==> src/rtl/fetch_stage.sv <==
// RV32I instruction-fetch stage with fetch/decode pipeline register and one-entry skid buffer.
// Optional macro FETCH_PERF_CNT_EN adds saturating stall/redirect counters.
module fetch_stage #(
  parameter int unsigned          WIDTH     = 32,
  parameter logic [WIDTH-1:0]     RESET_PC  = 32'h0000_0000,
  parameter logic [WIDTH-1:0]     NOP_INSTR = 32'h0000_0013
) (
  input  logic             clk_i,
  input  logic             rst_n_i,
  input  logic             stall_d_i,
  input  logic             flush_d_i,
  input  logic             pc_src_e_i,
  input  logic [WIDTH-1:0] pc_target_e_i,
  output logic             imem_req_o,
  output logic [WIDTH-1:0] imem_addr_o,
  input  logic             imem_ack_i,
  input  logic [WIDTH-1:0] imem_rdata_i,
  output logic [WIDTH-1:0] instr_d_o,
  output logic [WIDTH-1:0] pc_d_o,
  output logic [WIDTH-1:0] pc_plus_4_d_o,
  output logic             valid_d_o,
  output logic [31:0]      stall_cnt_o,
  output logic [31:0]      redirect_cnt_o
);

  typedef enum logic {FETCH, DISCARD} state_t;
  typedef enum logic [1:0] {D_HOLD, D_BUBBLE, D_MEM, D_BUF} dsel_t;

  localparam logic [WIDTH-1:0] FOUR     = WIDTH'(4);
  localparam logic [WIDTH-1:0] PC_RESET = {RESET_PC[WIDTH-1:2], 2'b00};

  state_t           state, state_nxt;
  dsel_t            dsel;
  logic [WIDTH-1:0] pc_f, pc_f_nxt, redir_pc, redir_pc_nxt;
  logic [WIDTH-1:0] buf_instr, buf_pc;
  logic             buf_valid, buf_load, buf_clr;
  logic             ack, fetched;
  logic [WIDTH-1:0] target;
  logic             unused_tgt_lsb;

  assign target         = {pc_target_e_i[WIDTH-1:2], 2'b00};
  assign unused_tgt_lsb = ^pc_target_e_i[1:0];
  assign imem_req_o     = rst_n_i && !buf_valid;
  assign imem_addr_o    = pc_f;
  assign ack            = imem_req_o && imem_ack_i;

  always_ff @(posedge clk_i) begin
    if (!rst_n_i) state <= FETCH;
    else          state <= state_nxt;
  end

  always_comb begin
    state_nxt    = state;
    pc_f_nxt     = pc_f;
    redir_pc_nxt = redir_pc;
    dsel         = D_HOLD;
    buf_load     = 1'b0;
    buf_clr      = 1'b0;
    fetched      = 1'b0;
    if (pc_src_e_i) begin
      dsel    = D_BUBBLE;
      buf_clr = 1'b1;
      if (state == DISCARD) begin
        if (ack) begin
          pc_f_nxt  = target;
          state_nxt = FETCH;
        end else begin
          redir_pc_nxt = target;
        end
      end else if (imem_req_o && !ack) begin
        // keep the old address on the bus until memory answers, then drop it
        state_nxt    = DISCARD;
        redir_pc_nxt = target;
      end else begin
        pc_f_nxt = target;
      end
    end else begin
      if (state == DISCARD) begin
        if (ack) begin
          pc_f_nxt  = redir_pc;
          state_nxt = FETCH;
        end
      end else if (ack) begin
        pc_f_nxt = pc_f + FOUR;
        fetched  = 1'b1;
      end
      if (flush_d_i) begin
        dsel     = D_BUBBLE;
        buf_load = fetched;
      end else if (stall_d_i) begin
        buf_load = fetched;
      end else if (buf_valid) begin
        dsel    = D_BUF;
        buf_clr = 1'b1;
      end else if (fetched) begin
        dsel = D_MEM;
      end else begin
        dsel = D_BUBBLE;
      end
    end
  end

  always_ff @(posedge clk_i) begin
    if (!rst_n_i) begin
      pc_f          <= PC_RESET;
      redir_pc      <= '0;
      buf_valid     <= 1'b0;
      buf_instr     <= '0;
      buf_pc        <= '0;
      instr_d_o     <= NOP_INSTR;
      pc_d_o        <= '0;
      pc_plus_4_d_o <= '0;
      valid_d_o     <= 1'b0;
    end else begin
      pc_f     <= pc_f_nxt;
      redir_pc <= redir_pc_nxt;
      if (buf_clr) begin
        buf_valid <= 1'b0;
      end else if (buf_load) begin
        buf_valid <= 1'b1;
        buf_instr <= imem_rdata_i;
        buf_pc    <= pc_f;
      end
      unique case (dsel)
        D_BUBBLE: begin
          valid_d_o <= 1'b0;
          instr_d_o <= NOP_INSTR;
        end
        D_MEM: begin
          valid_d_o     <= 1'b1;
          instr_d_o     <= imem_rdata_i;
          pc_d_o        <= pc_f;
          pc_plus_4_d_o <= pc_f + FOUR;
        end
        D_BUF: begin
          valid_d_o     <= 1'b1;
          instr_d_o     <= buf_instr;
          pc_d_o        <= buf_pc;
          pc_plus_4_d_o <= buf_pc + FOUR;
        end
        default: ;
      endcase
    end
  end

`ifdef FETCH_PERF_CNT_EN
  logic [31:0] stall_cnt, redirect_cnt;

  always_ff @(posedge clk_i) begin
    if (!rst_n_i) begin
      stall_cnt    <= '0;
      redirect_cnt <= '0;
    end else begin
      if (stall_d_i && !pc_src_e_i && stall_cnt != 32'hFFFF_FFFF)
        stall_cnt <= stall_cnt + 32'd1;
      if (pc_src_e_i && redirect_cnt != 32'hFFFF_FFFF)
        redirect_cnt <= redirect_cnt + 32'd1;
    end
  end

  assign stall_cnt_o    = stall_cnt;
  assign redirect_cnt_o = redirect_cnt;
`else
  assign stall_cnt_o    = '0;
  assign redirect_cnt_o = '0;
`endif

endmodule

==> config.mk <==
export PLATFORM = asap7
export DESIGN_NAME = fetch_stage
export DESIGN_NICKNAME = d
export VERILOG_FILES = /design/src/rtl/fetch_stage.sv
export SDC_FILE = /design/constraint.sdc
export NUM_CORES = 1
export LEC_CHECK = 0
export ABC_AREA = 1
export BUFFER_PORTS_ARGS = -buffer_cell BUFx2_ASAP7_75t_R
export CAP_MARGIN = 15
export CORE_MARGIN = 1
export CORE_UTILIZATION = 57
export CORNER = BC
export DETAILED_ROUTE_END_ITERATION = 10
export GPL_TIMING_DRIVEN = 1
export HOLD_SLACK_MARGIN = 15.0
export MAX_ROUTING_LAYER = M5
export PLACE_DENSITY = 0.92
export SLEW_MARGIN = 20
export SYNTH_ARGS = -nofsm -noshare
export SYNTH_HDL_FRONTEND = slang
export SYNTH_SLANG_ARGS = --single-unit
==> constraint.sdc <==
# times in ps, capacitances in fF
create_clock -name clk_i -period 220 [get_ports clk_i]
set_input_delay 44 -clock clk_i [delete_from_list [all_inputs] [get_ports clk_i]]
set_output_delay 44 -clock clk_i [all_outputs]
set_load 2 [all_outputs]
==> summary.txt, run 1 <==
Logic synthesis
  • Sequential area share after synthesis: 0.3414
  • #FFs+latches synth: 217
  • Predominant post-synthesis flop cell: DFFHQNx1
  • Synthesis warning total: 1
  • Count of cell types in the netlist: 38
  • Gate Count Post-Synth: 1589
  • Async set or reset register ratio after synthesis: 0
  • Mapped Area: 185.3 sq um
  • Syn Area/Cell: 0.1166 sq um

Routing
  • Routed Antenna Nets: 0
  • Avg Vias per Cell: 7.177
  • M3 Routed Length: 2.232 mm
  • Total wire length: 4.493 mm
  • Routed len/inst: 2.148 um
  • Pre-antenna DRT Iters: 4
  • M4 wire len: 601 um
  • # DRC: 0
  • WL M2: 1.525 mm
  • DR vias: 15010
  • Initial DRC count: 341

Clock tree
  • CTS tree: built
  • Num Clock Sinks: 217
  • Clock root cell: BUFx4
  • Skew-Pair Late Insertion Delay: 73 ps
  • H-tree depth: 1
  • Clock transition at path regs: 11 ps
  • Clock buffer depth: 3
  • TritonCTS Buffers: 26

Final layout
  • Finished Cell Area: 219.2 sq um
  • Share of post-route cells with drive strength above 1: 0.4173
  • Layout area overhead: 18.29%
  • ANT cells: 0
  • Final #Nets: 2018
  • Final Non-Filler Cells: 2092
  • Layout Utilization: 0.6841

Pwr
  • Pwr/cell area: 15870 mW/mm^2
  • Lkg Pwr: 140.5 nW
  • Max rail drop VDD: 6427 uV
  • Total Power: 3.480 mW

Timing
  • Fmax: 4.673 GHz
  • Setup TNS: 0 ps
  • Fin. max-slew vios: 0
  • RSZ-0062 raised after global routing: false
  • Final critical-path share of the clock period: 0.9728
  • Worst slew margin: 0.7161
  • Fin Hold WS: 18.22 ps
  • Min Tclk post-route: 214.0 ps
  • Clk_skew: 5.096 ps
  • Final WS setup: 5.994 ps
  • Hold Vio Cnt, Final: 0
  • Setup violations, final: 0
  • Slew @ Worst Pin: 90.84 ps

Critical path
  • Critical Path Fanout Max: 4
  • CP arrival: 170 ps
  • Worst R2R Setup Slack: 8 ps
  • Worst R2R End: imem_addr_o[30]$_SDFFE_PN0P_
  • Worst Setup End Kind: output port
  • Class of the most critical setup path: register to output port
  • Critical-path top delay cell: DFFHQNx2
  • Reg2reg start: imem_addr_o[2]$_SDFFE_PN0P_
  • R2r worst-path depth: 11
  • CP startpoint kind: register
  • CP Cell Sequence: BUFx3 > INVx1 > BUFx2
  • WP data required: 176 ps
  • Worst path max stage delay: 51 ps

Placement
  • Pre-CTS WS: 4.146 ps
  • Area after DPL: 200.5 sq um
  • Global placer's final weighted congestion: 0.6554
  • IO buf count: 191
  • Post-DP HPWL: 3.224 mm
  • Placed cell count: 1876

Die
  • Die Height: 20.03 um
  • Starting Density: 0.5784
  • Die Area: 401.2 sq um
  • Rows: 66
  • Core Area: 320.4 sq um
  • Die X: 20.03 um
  • Io pins: 264

Job
  • Max-Cap Viols: 0

Min path
  • Hold Path Class: input port to register
  • Hold path depth: 4
  • Hold endpoint: redir_pc[16]$_SDFFE_PN0P_
  • Hold_sp: pc_target_e_i[16]

Global route
  • Gr usage total: 0.1716
  • Largest net degree at the start of global routing: 63
  • First-pass GRT wire length: 6.969 mm
  • Gr ovfl total: 0
  • Vias in the first global route: 13880

Run status
  • Outcome: complete, no violations
[registers in the layout, summed over array words and instances (netlist names)]
register / cells
buf_instr: 32
buf_pc: 30
buf_valid: 1
imem_addr_o: 30
instr_d_o: 32
pc_d_o: 30
pc_plus_4_d_o: 30
redir_pc: 30
state: 1
valid_d_o: 1
[final cells by class]
cell class	count	area [sq um]
well taps	132	3.849
inverters	246	11.07
clock inverters	2	0.1895
repair buffers	436	34.82
multi-input cells	951	97.41
flip-flops and latches	217	63.39
clock buffers	38	5.438
fillers	1460	101.2
tie cells	70	3.062
[cells by family after synthesis]
| group | count (synthesis) | share of synthesized area |
|---|---|---|
| buf+inv | 420 | 0.1328 |
| xor+xnor | 16 | 0.01392 |
| simple gates | 397 | 0.2000 |
| other cells | 1 | 0.0002360 |
| flops | 217 | 0.3414 |
| compound gates | 538 | 0.3116 |
[synth_stat cells (all sizes together) (9+ instances only)]
cell type / instances / share of area
DFFHQN: 217 / 0.34
AO22: 13 / 0.0092
INV: 246 / 0.060
AO32: 36 / 0.023
OA21: 204 / 0.11
AND2: 60 / 0.029
AND3: 15 / 0.0084
NOR2: 123 / 0.062
AO21: 105 / 0.050
OR4: 18 / 0.0099
BUF: 174 / 0.073
XOR2: 15 / 0.013
AOI22: 9 / 0.0071
NAND2: 169 / 0.083
OAI21: 51 / 0.032
AOI21: 100 / 0.063
[report_power, final]
part | switching [mW] | leakage (nW) | internal [mW]
Combinational | 0.373 | 100 | 0.306
Clock | 0.534 | 4.64 | 0.611
Sequential | 0.0705 | 35.7 | 1.59
[how the worst max path moves through the flow]
| stage | startpoint | end | depth (start not counted) |
|---|---|---|---|
| after global routing | imem_addr_o[19]$_SDFFE_PN0P_ | imem_addr_o[19] | 3 |
| after detailed placement | pc_src_e_i | pc_plus_4_d_o[28]$_SDFFE_PN0P_ | 9 |
| after CTS | imem_addr_o[21]$_SDFFE_PN0P_ | imem_addr_o[21] | 3 |
| after floorplan | imem_addr_o[6]$_SDFFE_PN0P_ | imem_addr_o[25]$_SDFFE_PN0P_ | 10 |
| final | imem_addr_o[28]$_SDFFE_PN0P_ | imem_addr_o[28] | 3 |
| after global placement | pc_src_e_i | pc_plus_4_d_o[28]$_SDFFE_PN0P_ | 9 |
[worst max-delay path: cells and delay by family, from the launching register on]
kind | cells | cell delay (ps)
buf+inv | 3 | 45
flops | 1 | 51
[cell usage in the layout (no fill, tap or decap), types with 9 or more instances in the layout]
| cell type | count |
|---|---|
| INVx2 | 15 |
| BUFx8 | 24 |
| BUFx6f | 32 |
| NOR2x1 | 112 |
| AOI21x1 | 100 |
| XOR2x2 | 14 |
| AO22x1 | 13 |
| OA21x2 | 204 |
| AND3x1 | 11 |
| NOR2x2 | 11 |
| AO32x1 | 36 |
| OR4x1 | 18 |
| BUFx3 | 48 |
| TIELOx1 | 70 |
| INVx1 | 228 |
| DFFHQNx1 | 209 |
| AO21x1 | 105 |
| OAI21x1 | 51 |
| NAND2x1 | 159 |
| BUFx2 | 364 |
| AND2x2 | 59 |
| AOI22x1 | 9 |
| NAND2x2 | 10 |
[repair_timing]
action	CTS	global route
hold buffers	162	3
setup buffers	2	9
setup endpoints to repair	2	17
gates resized for setup	0	9
hold endpoints to repair	132	3
[per-layer routing]
| layer | global-route usage | part of all wire | up-vias |
|---|---|---|---|
| M2 | 0.2975 | 0.34 | 7829 |
| M1 | - | - | 5721 |
| M6 | - | 0 | 0 |
| M3 | 0.2819 | 0.50 | 1277 |
| M5 | 0.02588 | 0.030 | 0 |
| M7 | - | 0 | - |
| M4 | 0.03156 | 0.13 | 187 |
No activity file was read; power rests on OpenSTA's default activity.
==> inputs of run 2 (changes only) <==
PLACE_DENSITY = 0.82   (was 0.92)
==> summary.txt, run 2 (synthesis results as in run 1) <==
Routing
  • Routed Antenna Nets: 0
  • # DRC: 0
  • DR vias: 14750
  • Pre-antenna DRT Iters: 4
  • Routed len/inst: 2.080 um
  • Avg Vias per Cell: 6.980
  • WL M2: 1.625 mm
  • M3 Routed Length: 2.102 mm
  • Total wire length: 4.396 mm
  • Initial DRC count: 275
  • M4 wire len: 515 um

Timing
  • Fin Hold WS: 16.68 ps
  • Hold Vio Cnt, Final: 0
  • Final critical-path share of the clock period: 0.9777
  • Fin. max-slew vios: 0
  • Setup violations, final: 0
  • Worst slew margin: 0.3899
  • Clk_skew: 5.095 ps
  • Min Tclk post-route: 215.1 ps
  • Fmax: 4.649 GHz
  • Slew @ Worst Pin: 195.2 ps

Critical path
  • Worst path max stage delay: 51 ps
  • WP data required: 289 ps
  • Class of the most critical setup path: register to register
  • Worst Setup End Kind: register
  • CP startpoint kind: register
  • Critical-path top delay cell: DFFHQNx1
  • CP arrival: 284 ps
  • CP Cell Sequence: INVx2 > BUFx3 > OAI21x1 > NOR2x2 > INVx3 > NAND2x1 > OA211x2 > BUFx2
  • Critical Path Fanout Max: 18

Placement
  • Global placer's final weighted congestion: 0.6716
  • IO buf count: 191
  • Post-DP HPWL: 3.201 mm

Global route
  • Gr busiest metal: M2
  • First-pass GRT wire length: 6.842 mm
  • Vias in the first global route: 13500
  • Largest net degree at the start of global routing: 98
  • Gr usage total: 0.1679
  • Grt M4 use: 0.02413
  • Gr ovfl total: 0
  • M3 Usage GRT: 0.2601
  • GR Layer Usage M2: 0.3138

Die
  • Io pins: 264
  • Die Area: 401.2 sq um
  • Die X: 20.03 um
  • Core Area: 320.4 sq um
  • Rows: 66
  • Die Height: 20.03 um
  • Starting Density: 0.5784

Pwr
  • Max rail drop VDD: 6631 uV
  • Pwr/cell area: 16410 mW/mm^2
  • Lkg Pwr: 142.6 nW
  • Total Power: 3.626 mW

Final layout
  • Most frequent cells in the layout: BUFx2 (367), INVx1 (226), DFFHQNx1 (208)
  • Final #Nets: 2031
  • ANT cells: 0
  • Layout area overhead: 19.21%
  • Largest registers: buf_instr (32), instr_d_o (32)
  • Commonest non-fill, non-tap cell in the layout: BUFx2
  • Share of post-route cells with drive strength above 1: 0.4250

Clock tree
  • Clock transition at path regs: 14 ps
  • Clock root cell: BUFx4
  • H-tree depth: 1
  • Skew-Pair Late Insertion Delay: 74 ps
  • Num Clock Sinks: 217
  • TritonCTS Buffers: 26
  • CTS tree: built
  • Clock buffer depth: 3

Run status
  • Outcome: complete, no violations

Job
  • Max-Cap Viols: 0

Min path
  • Hold Path Class: input port to register
-- run 2: cell type report --
type | count | area, sq um
fillers | 1659 | 99.51
multi-input cells | 951 | 97.41
flip-flops and latches | 217 | 63.41
repair buffers | 449 | 35.37
inverters | 246 | 11.10
clock buffers | 44 | 6.415
well taps | 132 | 3.849
tie cells | 70 | 3.062
clock inverters | 4 | 0.3208
-- run 2: worst paths after layout --
check                             from                        end  slack [ps]  depth (start not counted)
min reg2reg  instr_d_o[0]$_SDFFE_PN1P_  instr_d_o[0]$_SDFFE_PN1P_          36                          1
max reg2reg           state$_SDFF_PN0_   redir_pc[2]$_SDFFE_PN0P_           5                          8
max                   state$_SDFF_PN0_   redir_pc[2]$_SDFFE_PN0P_           5                          8
min                  pc_target_e_i[19]  redir_pc[19]$_SDFFE_PN0P_          17                          6
-- run 2: metrics by stage --
stage               std cells  instance area, sq um    util  worst slack (ps)  setup TNS [ps]
floorplan                1658                 188.3       -             21.53               0
global placement         1886                 200.8  0.6267             2.608               0
detailed placement       1886                 200.8  0.6267             1.866               0
CTS                      2096                 219.4  0.6846             1.571               0
global route             2113                 220.9  0.6895           -0.1386         -0.1386
finish                   2113                 220.9  0.6895             4.916               0
-- run 2: repair_timing --
action                                  in CTS  in global routing
gates resized for setup                      0                 12
cloned                                       0                  0
setup buffers                                1                  9
endpoints found under the setup margin       1                 15
hold endpoints to repair                   126                  9
hold buffers                               161                  8
-- run 2: critical path, delay by kind of cell (launching register included) --
family | cells | cell delay (ps)
buffers and inverters | 4 | 78
AOI/OAI and AO/OA | 2 | 49
DFF | 1 | 51
and+or+nand+nor | 2 | 29
-- run 2: power breakdown --
| group | switching, mW | internal, mW |
|---|---|---|
| combinational | 0.371 | 0.305 |
| sequential | 0.0693 | 1.58 |
| clock | 0.571 | 0.723 |
| total | 1.01 | 2.61 |
-- run 2: routing by layer --
layer	up-vias	part of all wire
M7	-	0
M6	0	0
M5	0	0.034
M4	186	0.12
M3	1064	0.48
M2	7744	0.37
M1	5755	-
==> inputs of run 3 (changes only) <==
RECOVER_POWER = 25   (was not set)
==> summary.txt, run 3 (synthesis results as in run 1) <==
Final layout
  • Share of post-route cells with drive strength above 1: 0.4245
  • Layout Utilization: 0.6891
  • Final #Nets: 2031
  • Finished Cell Area: 220.8 sq um
  • Layout area overhead: 19.14%
  • Commonest non-fill, non-tap cell in the layout: BUFx2
  • Largest registers: buf_instr (32), instr_d_o (32)
  • Most frequent cells in the layout: BUFx2 (371), INVx1 (226), DFFHQNx1 (208)
  • ANT cells: 0
  • Layout filler cell count: 1661

Clock tree
  • Num Clock Sinks: 217
  • Clock root cell: BUFx4
  • CTS tree: built
  • Clock transition at path regs: 14 ps
  • Clock buffer depth: 3
  • Skew-Pair Late Insertion Delay: 74 ps
  • TritonCTS Buffers: 26
  • H-tree depth: 1

Placement
  • IO buf count: 191
  • Area after DPL: 200.8 sq um
  • Global placer's final weighted congestion: 0.6716
  • Post-DP HPWL: 3.201 mm

Routing
  • Total wire length: 4.402 mm
  • DR vias: 14800
  • Pre-antenna DRT Iters: 4
  • Initial DRC count: 299
  • # DRC: 0
  • Avg Vias per Cell: 7.005
  • Routed Antenna Nets: 0
  • Routed len/inst: 2.083 um

Timing
  • Min Tclk post-route: 216.4 ps
  • Worst slew margin: 0.3971
  • Setup violations, final: 0
  • Hold Vio Cnt, Final: 0
  • Fin. max-slew vios: 0
  • Final critical-path share of the clock period: 0.9835
  • Fmax: 4.622 GHz
  • Clk_skew: 5.303 ps
  • Slew @ Worst Pin: 192.9 ps

Critical path
  • Worst path bufs/invs: 4
  • Critical Path Fanout Max: 18
  • Worst Setup End Kind: register
  • Class of the most critical setup path: register to register
  • Crit-path leading delay family: buffers and inverters
  • Crit path from: state$_SDFF_PN0_
  • WP data required: 289 ps
  • CP startpoint kind: register
  • CP Cell Sequence: INVx2 > BUFx3 > OAI21x1 > NOR2x2 > INVx3 > NAND2x1 > OA211x2 > BUFx2
  • Worst path max stage delay: 51 ps
  • Critical-path top delay cell: DFFHQNx1
  • Reg2reg start: state$_SDFF_PN0_
  • CP arrival: 285 ps

Pwr
  • Clock network fraction of design power: 0.357
  • Internal: 2.613 mW
  • Comb pwr share: 0.187
  • Max rail drop VDD: 6643 uV
  • Lkg Pwr: 142.3 nW
  • P_sw: 1.013 mW
  • Total Power: 3.626 mW
  • Net Sw Frac: 0.2793
  • Flop pwr share: 0.456
  • Pwr/cell area: 16420 mW/mm^2

Die
  • Die Height: 20.03 um
  • Io pins: 264
  • Core Area: 320.4 sq um
  • Rows: 66
  • Die Area: 401.2 sq um
  • Die X: 20.03 um
  • Starting Density: 0.5784

Global route
  • Vias in the first global route: 13500
  • First-pass GRT wire length: 6.842 mm
  • Largest net degree at the start of global routing: 98
  • Gr ovfl total: 0
  • Gr usage total: 0.1679

Min path
  • Hold_sp: pc_target_e_i[19]
  • Hold Path Class: input port to register

Run status
  • Outcome: complete, no violations

Job
  • Max-Cap Viols: 0
## run 3: changes by cell type in the layout (fill, tap and decap cells not counted)
cell    delta
BUFx3      -3
BUFx2      +4
AND3x1     +1
AND3x2     -1
BUFx6f     -1
## run 3: path summary, 6_finish.rpt
kind | endpoint | slack (ps) | cells after the start
hold reg to reg | instr_d_o[0]$_SDFFE_PN1P_ | 36 | 1
setup / recovery | redir_pc[2]$_SDFFE_PN0P_ | 4 | 8
setup reg to reg | redir_pc[2]$_SDFFE_PN0P_ | 4 | 8
hold / removal | redir_pc[19]$_SDFFE_PN0P_ | 17 | 6
## run 3: tightest hold or removal path, cell delays in order
cell and delay, ps:
BUFx2 10, BUFx2 12, BUFx2 12, INVx1 6, AO21x1 13, AOI21x1 5
## run 3: layout make-up
class                           instances  area (sq um)  share of cell area
Multi-Input combinational cell        951         97.39              0.4411
Sequential cell                       217         63.41              0.2872
Timing Repair Buffer                  449         35.25              0.1597
Inverter                              246         11.10             0.05025
Clock buffer                           44         6.415             0.02905
Tap cell                              132         3.849             0.01743
Tie cell                               70         3.062             0.01387
Clock inverter                          4        0.3208            0.001453
## run 3: stage by stage
stage / hold slack, ps / TNS (ps) / setup slack (ps) / instances
2_1_floorplan: 34.09 / 0 / 21.53 / 1658
3_3_place_gp: 34.91 / 0 / 2.608 / 1886
3_5_place_dp: 35.55 / 0 / 1.866 / 1886
4_1_cts: 15.05 / 0 / 1.571 / 2096
5_1_grt: 15.01 / -0.1386 / -0.1386 / 2113
6_report: 16.61 / 0 / 3.625 / 2113
## run 3: power by group through the flow
stage / clock network, mW / logic, mW / registers (mW)
after floorplan: 0 / 0.508 / 1.68
after global placement: 0 / 0.586 / 1.70
after detailed placement: 0 / 0.591 / 1.70
after CTS: 1.29 / 0.657 / 1.65
after global routing: 1.35 / 0.705 / 1.66
final: 1.30 / 0.677 / 1.65
## run 3: repair_timing
action	in CTS	in global routing
endpoints found under the hold margin	126	9
gates resized for setup	0	12
hold buffers	161	8
setup endpoints to repair	1	15
setup buffers	1	9
cloned	0	0
## run 3: metal layers
metal  global-route usage  wire, um  vias up
M1                      -         -     5755
M5                0.02789       154        0
M7                      -         0        -
M4                0.02413       523      185
M6                      -         0        0
M3                 0.2601      2098     1067
M2                 0.3138      1627     7795
